### config.mk
export PLATFORM = asap7
export DESIGN_NAME = tick_scheduler
export DESIGN_NICKNAME = d
export VERILOG_FILES = /design/src/rtl/tick_scheduler.sv
export SDC_FILE = /design/constraint.sdc
export NUM_CORES = 1
export LEC_CHECK = 0
export BUFFER_PORTS_ARGS = -buffer_cell BUFx3_ASAP7_75t_R
export CAP_MARGIN = 20
export CELL_PAD_IN_SITES_DETAIL_PLACEMENT = 1
export CELL_PAD_IN_SITES_GLOBAL_PLACEMENT = 1
export CORE_ASPECT_RATIO = 0.5
export CORE_MARGIN = 1
export CORE_UTILIZATION = 28
export CORNER = BC
export CTS_CLUSTER_SIZE = 14
export DETAILED_ROUTE_END_ITERATION = 10
export GPL_TIMING_DRIVEN = 0
export PLACE_DENSITY = 0.51
export SETUP_SLACK_MARGIN = 40.0
export SYNTH_ARGS = -nofsm -noshare
export SYNTH_HDL_FRONTEND = slang
export SYNTH_SLANG_ARGS = --single-unit
### constraint.sdc
# times in ps, capacitances in fF
create_clock -name CLOCK_50 -period 400 [get_ports CLOCK_50]
set_input_delay 40 -clock CLOCK_50 [delete_from_list [all_inputs] [get_ports CLOCK_50]]
set_output_delay 40 -clock CLOCK_50 [all_outputs]
set_load 5 [all_outputs]
### src/rtl/tick_scheduler.sv
// tick_scheduler
// Game-speed tick generator for a tap/rhythm game. A 28-bit down-counter
// produces a one-cycle TICK every LOADn+1 clocks, where n is the current
// speed level. Every HITS_PER_LEVEL successful taps raise the level (up to 3),
// which shortens the tick period starting at the next reload.
//
// Ports
//   CLOCK_50   in   system clock, all state changes on its rising edge
//   RESET      in   asynchronous active-low reset
//   START      in   begin a game (only looked at while idle)
//   PAUSE      in   level, high freezes the game
//   HIT        in   one-cycle pulse per successful tap
//   GAME_OVER  in   end the game and return to idle
//   TICK       out  registered one-cycle game-advance pulse
//   LEVEL      out  current speed level 0..3
//   LEVEL_UP   out  registered one-cycle pulse when LEVEL increments
//   STATE      out  00 idle, 01 running, 10 paused
module tick_scheduler #(
  parameter logic [27:0] LOAD0          = 28'd49_999_999,
  parameter logic [27:0] LOAD1          = 28'd24_999_999,
  parameter logic [27:0] LOAD2          = 28'd12_499_999,
  parameter logic [27:0] LOAD3          = 28'd6_249_999,
  parameter int          HITS_PER_LEVEL = 8
) (
  input  logic       CLOCK_50,
  input  logic       RESET,
  input  logic       START,
  input  logic       PAUSE,
  input  logic       HIT,
  input  logic       GAME_OVER,
  output logic       TICK,
  output logic [1:0] LEVEL,
  output logic       LEVEL_UP,
  output logic [1:0] STATE
);

  typedef enum logic [1:0] {
    S_IDLE   = 2'b00,
    S_RUN    = 2'b01,
    S_PAUSED = 2'b10
  } state_t;

  localparam logic [7:0] HC_LAST = 8'(HITS_PER_LEVEL - 1);

  state_t      r_state, w_stateNext;
  logic [27:0] r_cnt, w_cntNext, w_load;
  logic [7:0]  r_hc, w_hcNext;
  logic [1:0]  r_level, w_levelNext;
  logic        r_tick, w_tickNext;
  logic        r_levelUp, w_levelUpNext;

  // Reload value for the level currently in force. Because this reads the
  // registered level, a hit landing on the same edge as a reload still
  // reloads with the old level's period.
  always_comb begin
    w_load = LOAD0;
    case (r_level)
      2'd0:    w_load = LOAD0;
      2'd1:    w_load = LOAD1;
      2'd2:    w_load = LOAD2;
      default: w_load = LOAD3;
    endcase
  end

  // All state lives here; everything is cleared the moment RESET goes low,
  // so an aborted game always lands back in idle waiting for START.
  always_ff @(posedge CLOCK_50 or negedge RESET) begin
    if (!RESET) begin
      r_state   <= S_IDLE;
      r_cnt     <= '0;
      r_hc      <= '0;
      r_level   <= '0;
      r_tick    <= 1'b0;
      r_levelUp <= 1'b0;
    end else begin
      r_state   <= w_stateNext;
      r_cnt     <= w_cntNext;
      r_hc      <= w_hcNext;
      r_level   <= w_levelNext;
      r_tick    <= w_tickNext;
      r_levelUp <= w_levelUpNext;
    end
  end

  // Next-state logic. Counters hold and pulses drop by default; GAME_OVER
  // beats PAUSE, which beats hit processing and counting. In idle, START
  // always wins entry to running even if PAUSE is also high: the pause is
  // honoured one edge later from the running state.
  always_comb begin
    w_stateNext   = r_state;
    w_cntNext     = r_cnt;
    w_hcNext      = r_hc;
    w_levelNext   = r_level;
    w_tickNext    = 1'b0;
    w_levelUpNext = 1'b0;

    case (r_state)
      S_IDLE: begin
        if (START) begin
          w_stateNext = S_RUN;
          w_cntNext   = LOAD0;
          w_hcNext    = '0;
          w_levelNext = 2'd0;
        end
      end

      S_RUN: begin
        if (GAME_OVER) begin
          w_stateNext = S_IDLE;
          w_cntNext   = '0;
        end else if (PAUSE) begin
          w_stateNext = S_PAUSED;
        end else begin
          if (r_cnt == 28'd0) begin
            w_cntNext  = w_load;
            w_tickNext = 1'b1;
          end else begin
            w_cntNext = r_cnt - 28'd1;
          end

          // At level 3 the hit counter keeps wrapping but the level saturates.
          if (HIT) begin
            if (r_hc == HC_LAST) begin
              w_hcNext = '0;
              if (r_level != 2'd3) begin
                w_levelNext   = r_level + 2'd1;
                w_levelUpNext = 1'b1;
              end
            end else begin
              w_hcNext = r_hc + 8'd1;
            end
          end
        end
      end

      S_PAUSED: begin
        if (GAME_OVER) begin
          w_stateNext = S_IDLE;
          w_cntNext   = '0;
        end else if (!PAUSE) begin
          w_stateNext = S_RUN;
        end
      end

      default: begin
        w_stateNext = S_IDLE;
      end
    endcase
  end

  assign TICK     = r_tick;
  assign LEVEL    = r_level;
  assign LEVEL_UP = r_levelUp;
  assign STATE    = r_state;

endmodule

==> key figures, run 1 <==
STA
  – FMAX: 4220 MHz
  – Post-route clock period utilization: 59.2%
  – Setup ws final: 163 ps
  – Fin Hold WS: 1.21 ps
  – Clock Skews: 3.44 ps
  – Worst Max-Slew Pin Slew: 116 ps
  – Final setup viols: 0
  – Endpoints failing hold: 0
  – Setup TNS: 0 ps
  – Final Max Slew Viols: 0
  – Crit path time final: 237 ps
  – RSZ-0062 raised after global routing: no
  – Slew margin rel.: between 60% and 70%

Routing
  – DR vias/cell: 7.73
  – Final WL: 1.07 mm
  – Via count: approximately 3200
  – Number of remaining DRC errors: 0
  – DR pass1 iterations: 4
  – Initial DRC count: 90
  – Antenna Nets Post-Route: 0
  – Drt wl/cell: 2.59 um

Power and ir drop
  – Sw frac: 41.9%
  – Pwr Total: 0.447 mW
  – Pleak: 23.6 nW
  – Sequential share of power: a little over two fifths
  – NetSw: roughly 0.19 mW
  – VDD IR max: 1.43 mV
  – Clock power frac: 21.3%
  – Logic gate share of total power: 37.1%
  – Int Power: ~0.26 mW
  – PwrDens: roughly 9400 nW/um2

Layout
  – Area of the multi-input gates: around 23 um2
  – Final instance area: roughly 47 um2
  – N_diodes: 0
  – FF+latch area: 15.9 um2
  – Fillers: 809
  – Finished Layout Cells: roughly 410
  – Layout Nets: approximately 360
  – Final Util: about a third
  – Area grow syn2layout: 12.4%
  – Share of layout cells above drive strength 1: 31.6%

Synthesis
  – Synthesized instance count: 292
  – Yosys warns: 1
  – Syn Area/Cell: 0.144 um2
  – Async S/R FF share, synth: 100%
  – Xor-xnor portion of the synthesized cell area: 3.04%
  – Post-synthesis simple-gate area fraction: around a quarter
  – Adder-Cell Fraction of Synth Area: 0%
  – Most used DFF post-synth: DFFASRHQNx1
  – Post-synth cell types: 42
  – Register area share after synthesis: 37.8%
  – FF+latch count, synth: 42
  – Compound-Gate Fraction of Synth Area: 26.1%
  – Largest family of logic cells by synthesized area: simple AND/OR/NAND/NOR gates
  – Synthesized area: 42.1 um2

Clocking
  – CTS tree: done
  – PostCTS Resize Cnt: 0
  – Clock latency at the later pin of the worst-skew pair: 44 ps
  – Setup Fix Bufs, Post-CTS: 0
  – CTS Buf Count: 5
  – Clk sink count: between 40 and 50
  – # hold bufs at CTS: 0
  – Longest Clk Path Bufs: 2
  – CTS root buffer: BUFx4
  – Clk slew on worst S/H paths: 21 ps
  – H-tree depth: 2

Placed design
  – Post-place setup slack: 171 ps
  – IO buf count: 10
  – Placed cell area: between 40 and 50 um2
  – HPWL after detailed placement: just under 800 um
  – GP Congestion: 0.527
  – Placed Cells: 405

Critical path
  – CP Capture Type: flip-flop
  – Reg-to-reg slack, setup: 163 ps
  – Crit Path Max Fanout: 10
  – Beginning of the critical path: r_cnt[4]
  – Worst Path Arrival: 267 ps
  – Critical Path RT: 430 ps
  – Setup Crit Path Kind: reg -> reg
  – Startpoint types: flip-flop
  – Worst reg2reg startpoint: r_cnt[4]

Floorplanning
  – Full die area: 207 um2
  – Initial Utilization: between 20% and 30%
  – I/O pin total: 12
  – Row cnt: 31
  – Die W: roughly 19 um
  – Die Y: 10.7 um
  – Core box area: 145 um2

GRT
  – Vias in the first global route: 2927
  – GRT Total Usage: 6.49%
  – Largest net degree at the start of global routing: 43
  – Global route overflow: 0
  – First-pass GRT wire length: about 1.6 mm

Job
  – Max-Cap Viols: 0

Min path
  – Min-delay worst type: in -> async

Outcome
  – Status: complete, no violations
cell usage after synthesis (2+ instances only):
master	instances	area (um2)
AO21x1	20	1.75
NAND3x1	3	0.481
XNOR2x2	5	0.802
BUFx3	4	0.350
INVx2	2	0.117
OA31x2	2	0.437
BUFx6f	5	0.729
AND2x2	12	1.05
INVx1	23	1.01
AND5x2	3	0.875
AO22x1	2	0.262
BUFx2	9	0.656
AND4x2	8	0.933
OA211x2	6	0.700
OR2x2	5	0.437
OR5x1	2	0.233
NAND2x1	17	1.49
AOI21x1	10	1.17
DFFASRHQNx1	42	15.9
OR3x1	6	0.525
OAI21x1	9	1.05
OA21x2	17	1.74
XOR2x2	3	0.481
AOI211x1	3	0.525
AND5x1	4	0.467
AO221x1	3	0.437
AND4x1	13	1.33
NOR2x1	7	0.612
AND3x1	23	2.01
OR2x4	2	0.233
AOI22x1	4	0.583
AO211x2	3	0.700
AO32x1	3	0.350
OA22x2	4	0.583
kinds of logic (layout without fill, tap and decap cells):
logic type	after synthesis	after routing
AOI/OAI and AO/OA	90	90
other	1	42
and+or+nand+nor	108	108
buffers and inverters	43	61
xor gates and xnor gates	8	8
DFF	42	42
power groups by stage:
stage	clock, mW	sequential, mW	combinational, mW
final	0.0950	0.186	0.166
after global routing	0.102	0.188	0.174
after CTS	0.0974	0.186	0.166
after detailed placement	0	0.189	0.166
after global placement	0	0.188	0.165
after floorplan	0	0.183	0.141
placed cells by master, fill, tap and decap left out, drive strengths merged, types with 3 or more instances in the layout:
cell type  count
NAND3          3
INV           27
NAND2         17
AND2          12
OA22           4
AND4          21
NOR2           7
OA21          17
XOR2           3
TIEHI         42
AO21          20
AO221          3
DFFASRHQN     42
BUF           34
AND3          23
OAI21          9
AO211          3
AOI22          4
AOI211         3
OA211          6
OR2            7
AO32           4
XNOR2          5
OR3            7
AOI21         10
AND5           7
worst paths after layout:
check	cells after the start	end
max	6	r_cnt[24]
min	1	r_cnt[8]
max reg2reg	6	r_cnt[24]
min reg2reg	1	r_cnt[25]
max in group asynchronous	1	r_hc[4]
min in group CLOCK_50	2	STATE[1]
sequential cells by signal, summed over array words and instances, names as in the netlist:
| register | count |
|---|---|
| TICK | 1 |
| r_cnt | 28 |
| STATE | 2 |
| LEVEL | 2 |
| LEVEL_UP | 1 |
| r_hc | 8 |
routing by layer:
layer	GRT usage, %	wire length, um	vias up
M7	0	0	-
M6	0	0	0
M5	1.23	18	0
M4	1.65	63	18
M3	12.4	495	134
M2	16.3	493	1899
M1	-	-	1142
critical path: stages (launching register included):
cell	delay (ps)
DFFASRHQNx1	62
AND4x2	45
AND4x2	34
BUFx6f	18
AND4x1	27
AO21x1	13
AO32x2	20
final cells by class:
cell class / count / area share [%]
Buffer: 18 / 3.66
Sequential cell: 42 / 33.6
Clock buffer: 6 / 1.23
Inverter: 25 / 2.37
Timing Repair Buffer: 10 / 1.85
Tie cell: 42 / 3.88
Clock inverter: 2 / 0.339
Tap cell: 62 / 3.82
Multi-Input combinational cell: 206 / 49.2
Power figures use the tool's default switching activity.
==> run 2: changes to the inputs <==
- PLACE_DENSITY: 0.51 -> 0.53
- clock period: 400 -> 210 ps (I/O delays scaled with it)
==> key figures, run 2 (same netlist as run 1, synthesis figures left out) <==
Routing
  – Number of remaining DRC errors: 0
  – Drt wl/cell: around 2.4 um
  – Final WL: approximately 1.2 mm
  – DR WL M3: 585 um
  – Initial DRC count: slightly above 70
  – DR vias/cell: approximately 7.4
  – Via count: 3645
  – Wl on M2: just over 500 um
  – Wire length on M4: 80 um
  – DR pass1 iterations: 4
  – Antenna Nets Post-Route: 0

Layout
  – Layout Nets: 438
  – N_diodes: 0
  – Biggest register: r_cnt
  – Biggest regs: r_cnt: 28 flops, r_hc: 8 flops
  – Most frequent cells in the layout: 74 x BUFx3, 42 x DFFASRHQNx1, 42 x TIEHIx1, 29 x BUFx6f, 21 x INVx1
  – Max FFs per register: 28
  – Fillers: 840
  – Area grow syn2layout: 37.3%
  – Share of layout cells above drive strength 1: roughly 48%
  – Most common cell after layout, fill and taps aside: BUFx3

Placed design
  – IO buf count: 10
  – GP Congestion: roughly 0.54
  – HPWL after detailed placement: 773 um
  – Post-place setup slack: -20.4 ps

STA
  – Final setup viols: 3
  – Setup ws final: -1.30 ps
  – FMAX: 4730 MHz
  – Clock Skews: around 3.7 ps
  – Crit path time final: 211 ps
  – RSZ-0062 raised after global routing: yes
  – Post-route clock period utilization: 101%
  – Endpoints failing hold: 0
  – Worst Max-Slew Pin Slew: 110 ps
  – Final Max Slew Viols: 0
  – Slew margin rel.: 65.6%

Critical path
  – Worst Path Arrival: 243 ps
  – Setup Crit Path Kind: reg -> reg
  – Critical Path RT: 242 ps
  – Startpoint types: flip-flop
  – CP Capture Type: flip-flop
  – Crit Path Max Fanout: 4

Power and ir drop
  – Pleak: 35.8 nW
  – Pwr Total: 1.05 mW
  – PwrDens: around 18000 nW/um2
  – VDD IR max: 2.82 mV
  – Int Power: 0.641 mW
  – Sw frac: 38.8%
  – Sequential share of power: 31.2%
  – NetSw: 0.407 mW
  – Clock power frac: a little over 20%
  – Logic gate share of total power: 48.4%

Clocking
  – H-tree depth: 2
  – Clock latency at the later pin of the worst-skew pair: around 45 ps
  – CTS Buf Count: 5
  – Clk slew on worst S/H paths: approximately 21 ps
  – CTS tree: done
  – Clk sink count: 42
  – Longest Clk Path Bufs: 2
  – CTS root buffer: BUFx4

Floorplanning
  – Core box area: 145 um2
  – I/O pin total: 12
  – Die Y: 10.7 um
  – Full die area: just over 200 um2
  – Initial Utilization: between 20% and 30%
  – Row cnt: 31
  – Die W: 19.3 um

GRT
  – GR Util M4: 1.38%
  – First-pass GRT wire length: 1.78 mm
  – Global routing usage on M2: 17.2%
  – Largest net degree at the start of global routing: 43
  – GRT Total Usage: just over 7%
  – Global route overflow: 0
  – Top Usage Layer GRT: M2
  – Vias in the first global route: 3292
  – GRT M3 Usage: 14.3%

Job
  – Max-Cap Viols: 0

Min path
  – Min-delay worst type: in -> reg

Outcome
  – Status: complete, but fails checks
  – Failing checks: setup timing
[run 2: per-layer routing]
metal  up-vias  part of all wire [%]
M7           -                     0
M6           0                     0
M5           0                   1.9
M4          27                   6.6
M3         188                    48
M2        2125                    43
M1        1305                     -
[run 2: layout make-up]
| class | instances | area (um2) | share of cell area [%] |
|---|---|---|---|
| inverter | 25 | 1.24 | 2.14 |
| tap | 62 | 1.81 | 3.13 |
| clock inverter | 2 | 0.175 | 0.302 |
| sequential | 42 | 15.9 | 27.5 |
| clock buffer | 6 | 0.744 | 1.29 |
| timing repair buffer | 92 | 9.26 | 16.0 |
| tie | 42 | 1.84 | 3.18 |
| buffer | 18 | 2.41 | 4.16 |
| multi-input combinational | 206 | 24.5 | 42.3 |
[run 2: stage by stage]
| stage | util, % | hold slack (ps) | TNS, ps | cell area (um2) | std cells |
|---|---|---|---|---|---|
| 4_1_cts | 37.0 | 0.604 | 0 | 53.5 | 460 |
| 2_1_floorplan | - | 4.10 | -2.88 | 44.2 | 333 |
| 6_report | 40.0 | 4.30 | -2.51 | 57.8 | 495 |
| 3_5_place_dp | 32.4 | 38.6 | -84.7 | 46.9 | 405 |
| 3_3_place_gp | 32.4 | 38.1 | -75.9 | 46.9 | 405 |
| 5_1_grt | 40.0 | 2.87 | -14.9 | 57.8 | 495 |
[run 2: worst max-delay path: stages, from the launching register on]
cell and delay, ps:
DFFASRHQNx1 52, AND5x1 45, AND4x2 37, AND3x4 24, AND4x1 22, OA21x2 16
[run 2: final timing paths]
| path | from | to | slack (ps) | depth (start not counted) |
|---|---|---|---|---|
| worst min register to register | r_cnt[25] | r_cnt[25] | 48 | 1 |
| worst min-delay path | PAUSE | STATE[1] | 4 | 2 |
| worst max-delay path | r_cnt[15] | r_cnt[27] | -1 | 5 |
| min in group asynchronous | RESET | r_cnt[8] | 8 | 3 |
| max in group asynchronous | RESET | r_hc[2] | 174 | 3 |
| worst max register to register | r_cnt[15] | r_cnt[27] | -1 | 5 |
[run 2: timing repair]
action                                 in CTS  in global routing
hold buffers                                1                  1
pin swaps                                  30                 36
gates resized for setup                    37                 28
setup buffers                              45                 33
gates cloned                                1                  1
endpoints found under the hold margin      42                  3
setup endpoints to repair                  39                 42
[run 2: power by group through the flow]
stage	clock network (mW)	registers [mW]	logic, mW
2_1_floorplan	0	0.349	0.274
3_3_place_gp	0	0.360	0.317
3_5_place_dp	0	0.361	0.321
4_1_cts	0.216	0.327	0.436
5_1_grt	0.225	0.330	0.526
6_report	0.214	0.327	0.507
==> run 3: changes to the inputs <==
--- a/config.mk
+++ b/config.mk
@@ -18,3 +18,3 @@
 export GPL_TIMING_DRIVEN = 0
-export PLACE_DENSITY = 0.53
+export PLACE_DENSITY = 0.63
 export SETUP_SLACK_MARGIN = 40.0
--- a/constraint.sdc
+++ b/constraint.sdc
@@ -4,2 +4,2 @@
 set_output_delay 21 -clock CLOCK_50 [all_outputs]
-set_load 5 [all_outputs]
+set_load 1 [all_outputs]
==> key figures, run 3 (same netlist as run 1, synthesis figures left out) <==
Outcome
  – Status: complete, no violations

Floorplanning
  – Die Y: 10.7 um
  – Initial Utilization: 29.1%
  – Core box area: 145 um2
  – Row cnt: 31
  – I/O pin total: 12
  – Die W: slightly below 20 um
  – Full die area: roughly 210 um2

Placed design
  – HPWL after detailed placement: roughly 700 um
  – Post-place setup slack: -16.4 ps
  – IO buf count: 10
  – Placed cell area: 46.9 um2
  – GP Congestion: 0.533

Critical path
  – WP buf/inv: 1
  – Reg-to-reg slack, setup: a little under 5 ps
  – Worst r2r path cells: 6
  – Setup Crit Path Kind: reg -> reg
  – Critical Path Slowest Stage Cell: DFFASRHQNx1
  – Critical Path RT: approximately 240 ps
  – CP max stage delay: just over 50 ps
  – Top delay family on crit path: simple AND/OR/NAND/NOR gates
  – Beginning of the critical path: r_cnt[5]
  – Crit-path cells: AND4x2, AND4x2, BUFx6f, OA211x2, AND3x1, OA21x2
  – Cell depth of the worst setup path: 6
  – FF-to-FF End: r_cnt[18]
  – Worst Path Arrival: 237 ps
  – CP Capture Type: flip-flop
  – Worst setup path endpoint: r_cnt[18]
  – Most used cell, CP: AND4x2
  – Crit Path Max Fanout: 5
  – Worst reg2reg startpoint: r_cnt[5]
  – Startpoint types: flip-flop

GRT
  – Largest net degree at the start of global routing: 38
  – First-pass GRT wire length: between 1.5 and 2 mm
  – Vias in the first global route: 3076
  – GRT Total Usage: 6.65%
  – Global route overflow: 0

Layout
  – Max FFs per register: 28
  – Area grow syn2layout: 35.4%
  – Share of layout cells above drive strength 1: 47.8%
  – Biggest regs: r_cnt: 28 flops, r_hc: 8 flops
  – Area of the multi-input gates: between 20 and 25 um2
  – Most frequent cells in the layout: 69 x BUFx3, 42 x DFFASRHQNx1, 42 x TIEHIx1, 26 x BUFx6f, 21 x INVx1
  – FF+latch area: 15.9 um2
  – N_diodes: 0
  – Most common cell after layout, fill and taps aside: BUFx3
  – Final Util: 39.4%
  – Biggest register: r_cnt
  – Layout Nets: between 400 and 500
  – Fillers: 868
  – Final instance area: between 50 and 60 um2

STA
  – Final setup viols: 0
  – Crit path time final: 205 ps
  – Endpoints failing hold: 0
  – Setup ws final: 4.80 ps
  – Slew margin rel.: 67.2%
  – Setup TNS: 0 ps
  – FMAX: 4870 MHz
  – Final Max Slew Viols: 0
  – RSZ-0062 raised after global routing: yes
  – Post-route clock period utilization: 97.7%
  – Clock Skews: 3.13 ps
  – Fin Hold WS: 2.23 ps
  – Worst Max-Slew Pin Slew: 105 ps

Power and ir drop
  – Int Power: roughly 0.60 mW
  – Clock power frac: a little under a fifth
  – NetSw: 0.402 mW
  – Pleak: roughly 34 nW
  – Sw frac: 40.3%
  – VDD IR max: 3.58 mV
  – Sequential share of power: about a third
  – PwrDens: 17500 nW/um2
  – Logic gate share of total power: 47.9%

Clocking
  – CTS root buffer: BUFx4
  – Clock latency at the later pin of the worst-skew pair: between 40 and 50 ps
  – H-tree depth: 2
  – CTS tree: done
  – Clk sink count: between 40 and 50
  – Clk slew on worst S/H paths: 21 ps
  – Longest Clk Path Bufs: 2
  – CTS Buf Count: 5

Routing
  – Drt wl/cell: approximately 2.3 um
  – Final WL: 1.12 mm
  – Antenna Nets Post-Route: 0
  – Initial DRC count: between 80 and 90
  – Via count: about 3500
  – Number of remaining DRC errors: 0
  – DR vias/cell: a little over 7
  – DR pass1 iterations: 3

Min path
  – Min-delay worst type: in -> async

Job
  – Max-Cap Viols: 0
run 3: changes by cell type in the layout (fill, tap and decap cells not counted), sizes merged:
| cell | change |
|---|---|
| CKINVDC | +1 |
| BUF | -7 |
run 3: worst reg2reg max path: stages, from the launching register on:
cell,delay (ps)
DFFASRHQNx1,51
AND4x2,34
AND4x2,32
BUFx6f,16
OA211x2,24
AND3x1,20
OA21x2,15
run 3: power groups by stage:
stage	Clock [mW]	Combinational, mW	Sequential [mW]
after floorplan	0	0.272	0.349
after global placement	0	0.315	0.360
after detailed placement	0	0.317	0.359
after CTS	0.194	0.442	0.330
after global routing	0.204	0.495	0.333
final	0.190	0.479	0.330
run 3: timing repair:
| item | 4_1_cts | 5_1_grt |
|---|---|---|
| setup endpoints to repair | 40 | 39 |
| cloned | 1 | 1 |
| endpoints found under the hold margin | 42 | 0 |
| gates resized for setup | 38 | 15 |
| hold buffers | 3 | 0 |
| pin swaps | 41 | 31 |
| setup buffers | 54 | 17 |
run 3: through the flow:
step	power, mW	instances
final	0.999	489
after global routing	1.03	489
after CTS	0.966	471
after detailed placement	0.676	405
after global placement	0.675	405
after floorplan	0.620	333
run 3: how the worst min path moves through the flow:
stage | from | endpoint | slack [ps] | cells past startpoint
finish | RESET | r_cnt[9] | 2 | 3
global route | PAUSE | STATE[1] | 1 | 2
CTS | PAUSE | STATE[1] | 2 | 2
detailed placement | RESET | r_cnt[11] | 38 | 1
global placement | RESET | r_cnt[11] | 38 | 1
floorplan | RESET | LEVEL[0] | 4 | 0
run 3: layout make-up:
cell class | instances | share of cell area, %
well taps | 62 | 3.17
repair buffers | 86 | 14.6
clock inverters | 3 | 0.869
inverters | 25 | 2.17
plain buffers | 18 | 4.04
flip-flops and latches | 42 | 27.9
multi-input cells | 206 | 43.2
tie cells | 42 | 3.22
clock buffers | 5 | 0.894
run 3: layer usage:
layer	vias up	wire (um)	part of all wire [%]	GRT usage (%)
M1	1292	-	-	-
M2	2070	474	42	16.3
M3	157	555	50	13.4
M4	17	73	6.5	1.23
M5	0	16	1.4	1.23
M6	0	0	0	0
M7	-	0	0	0
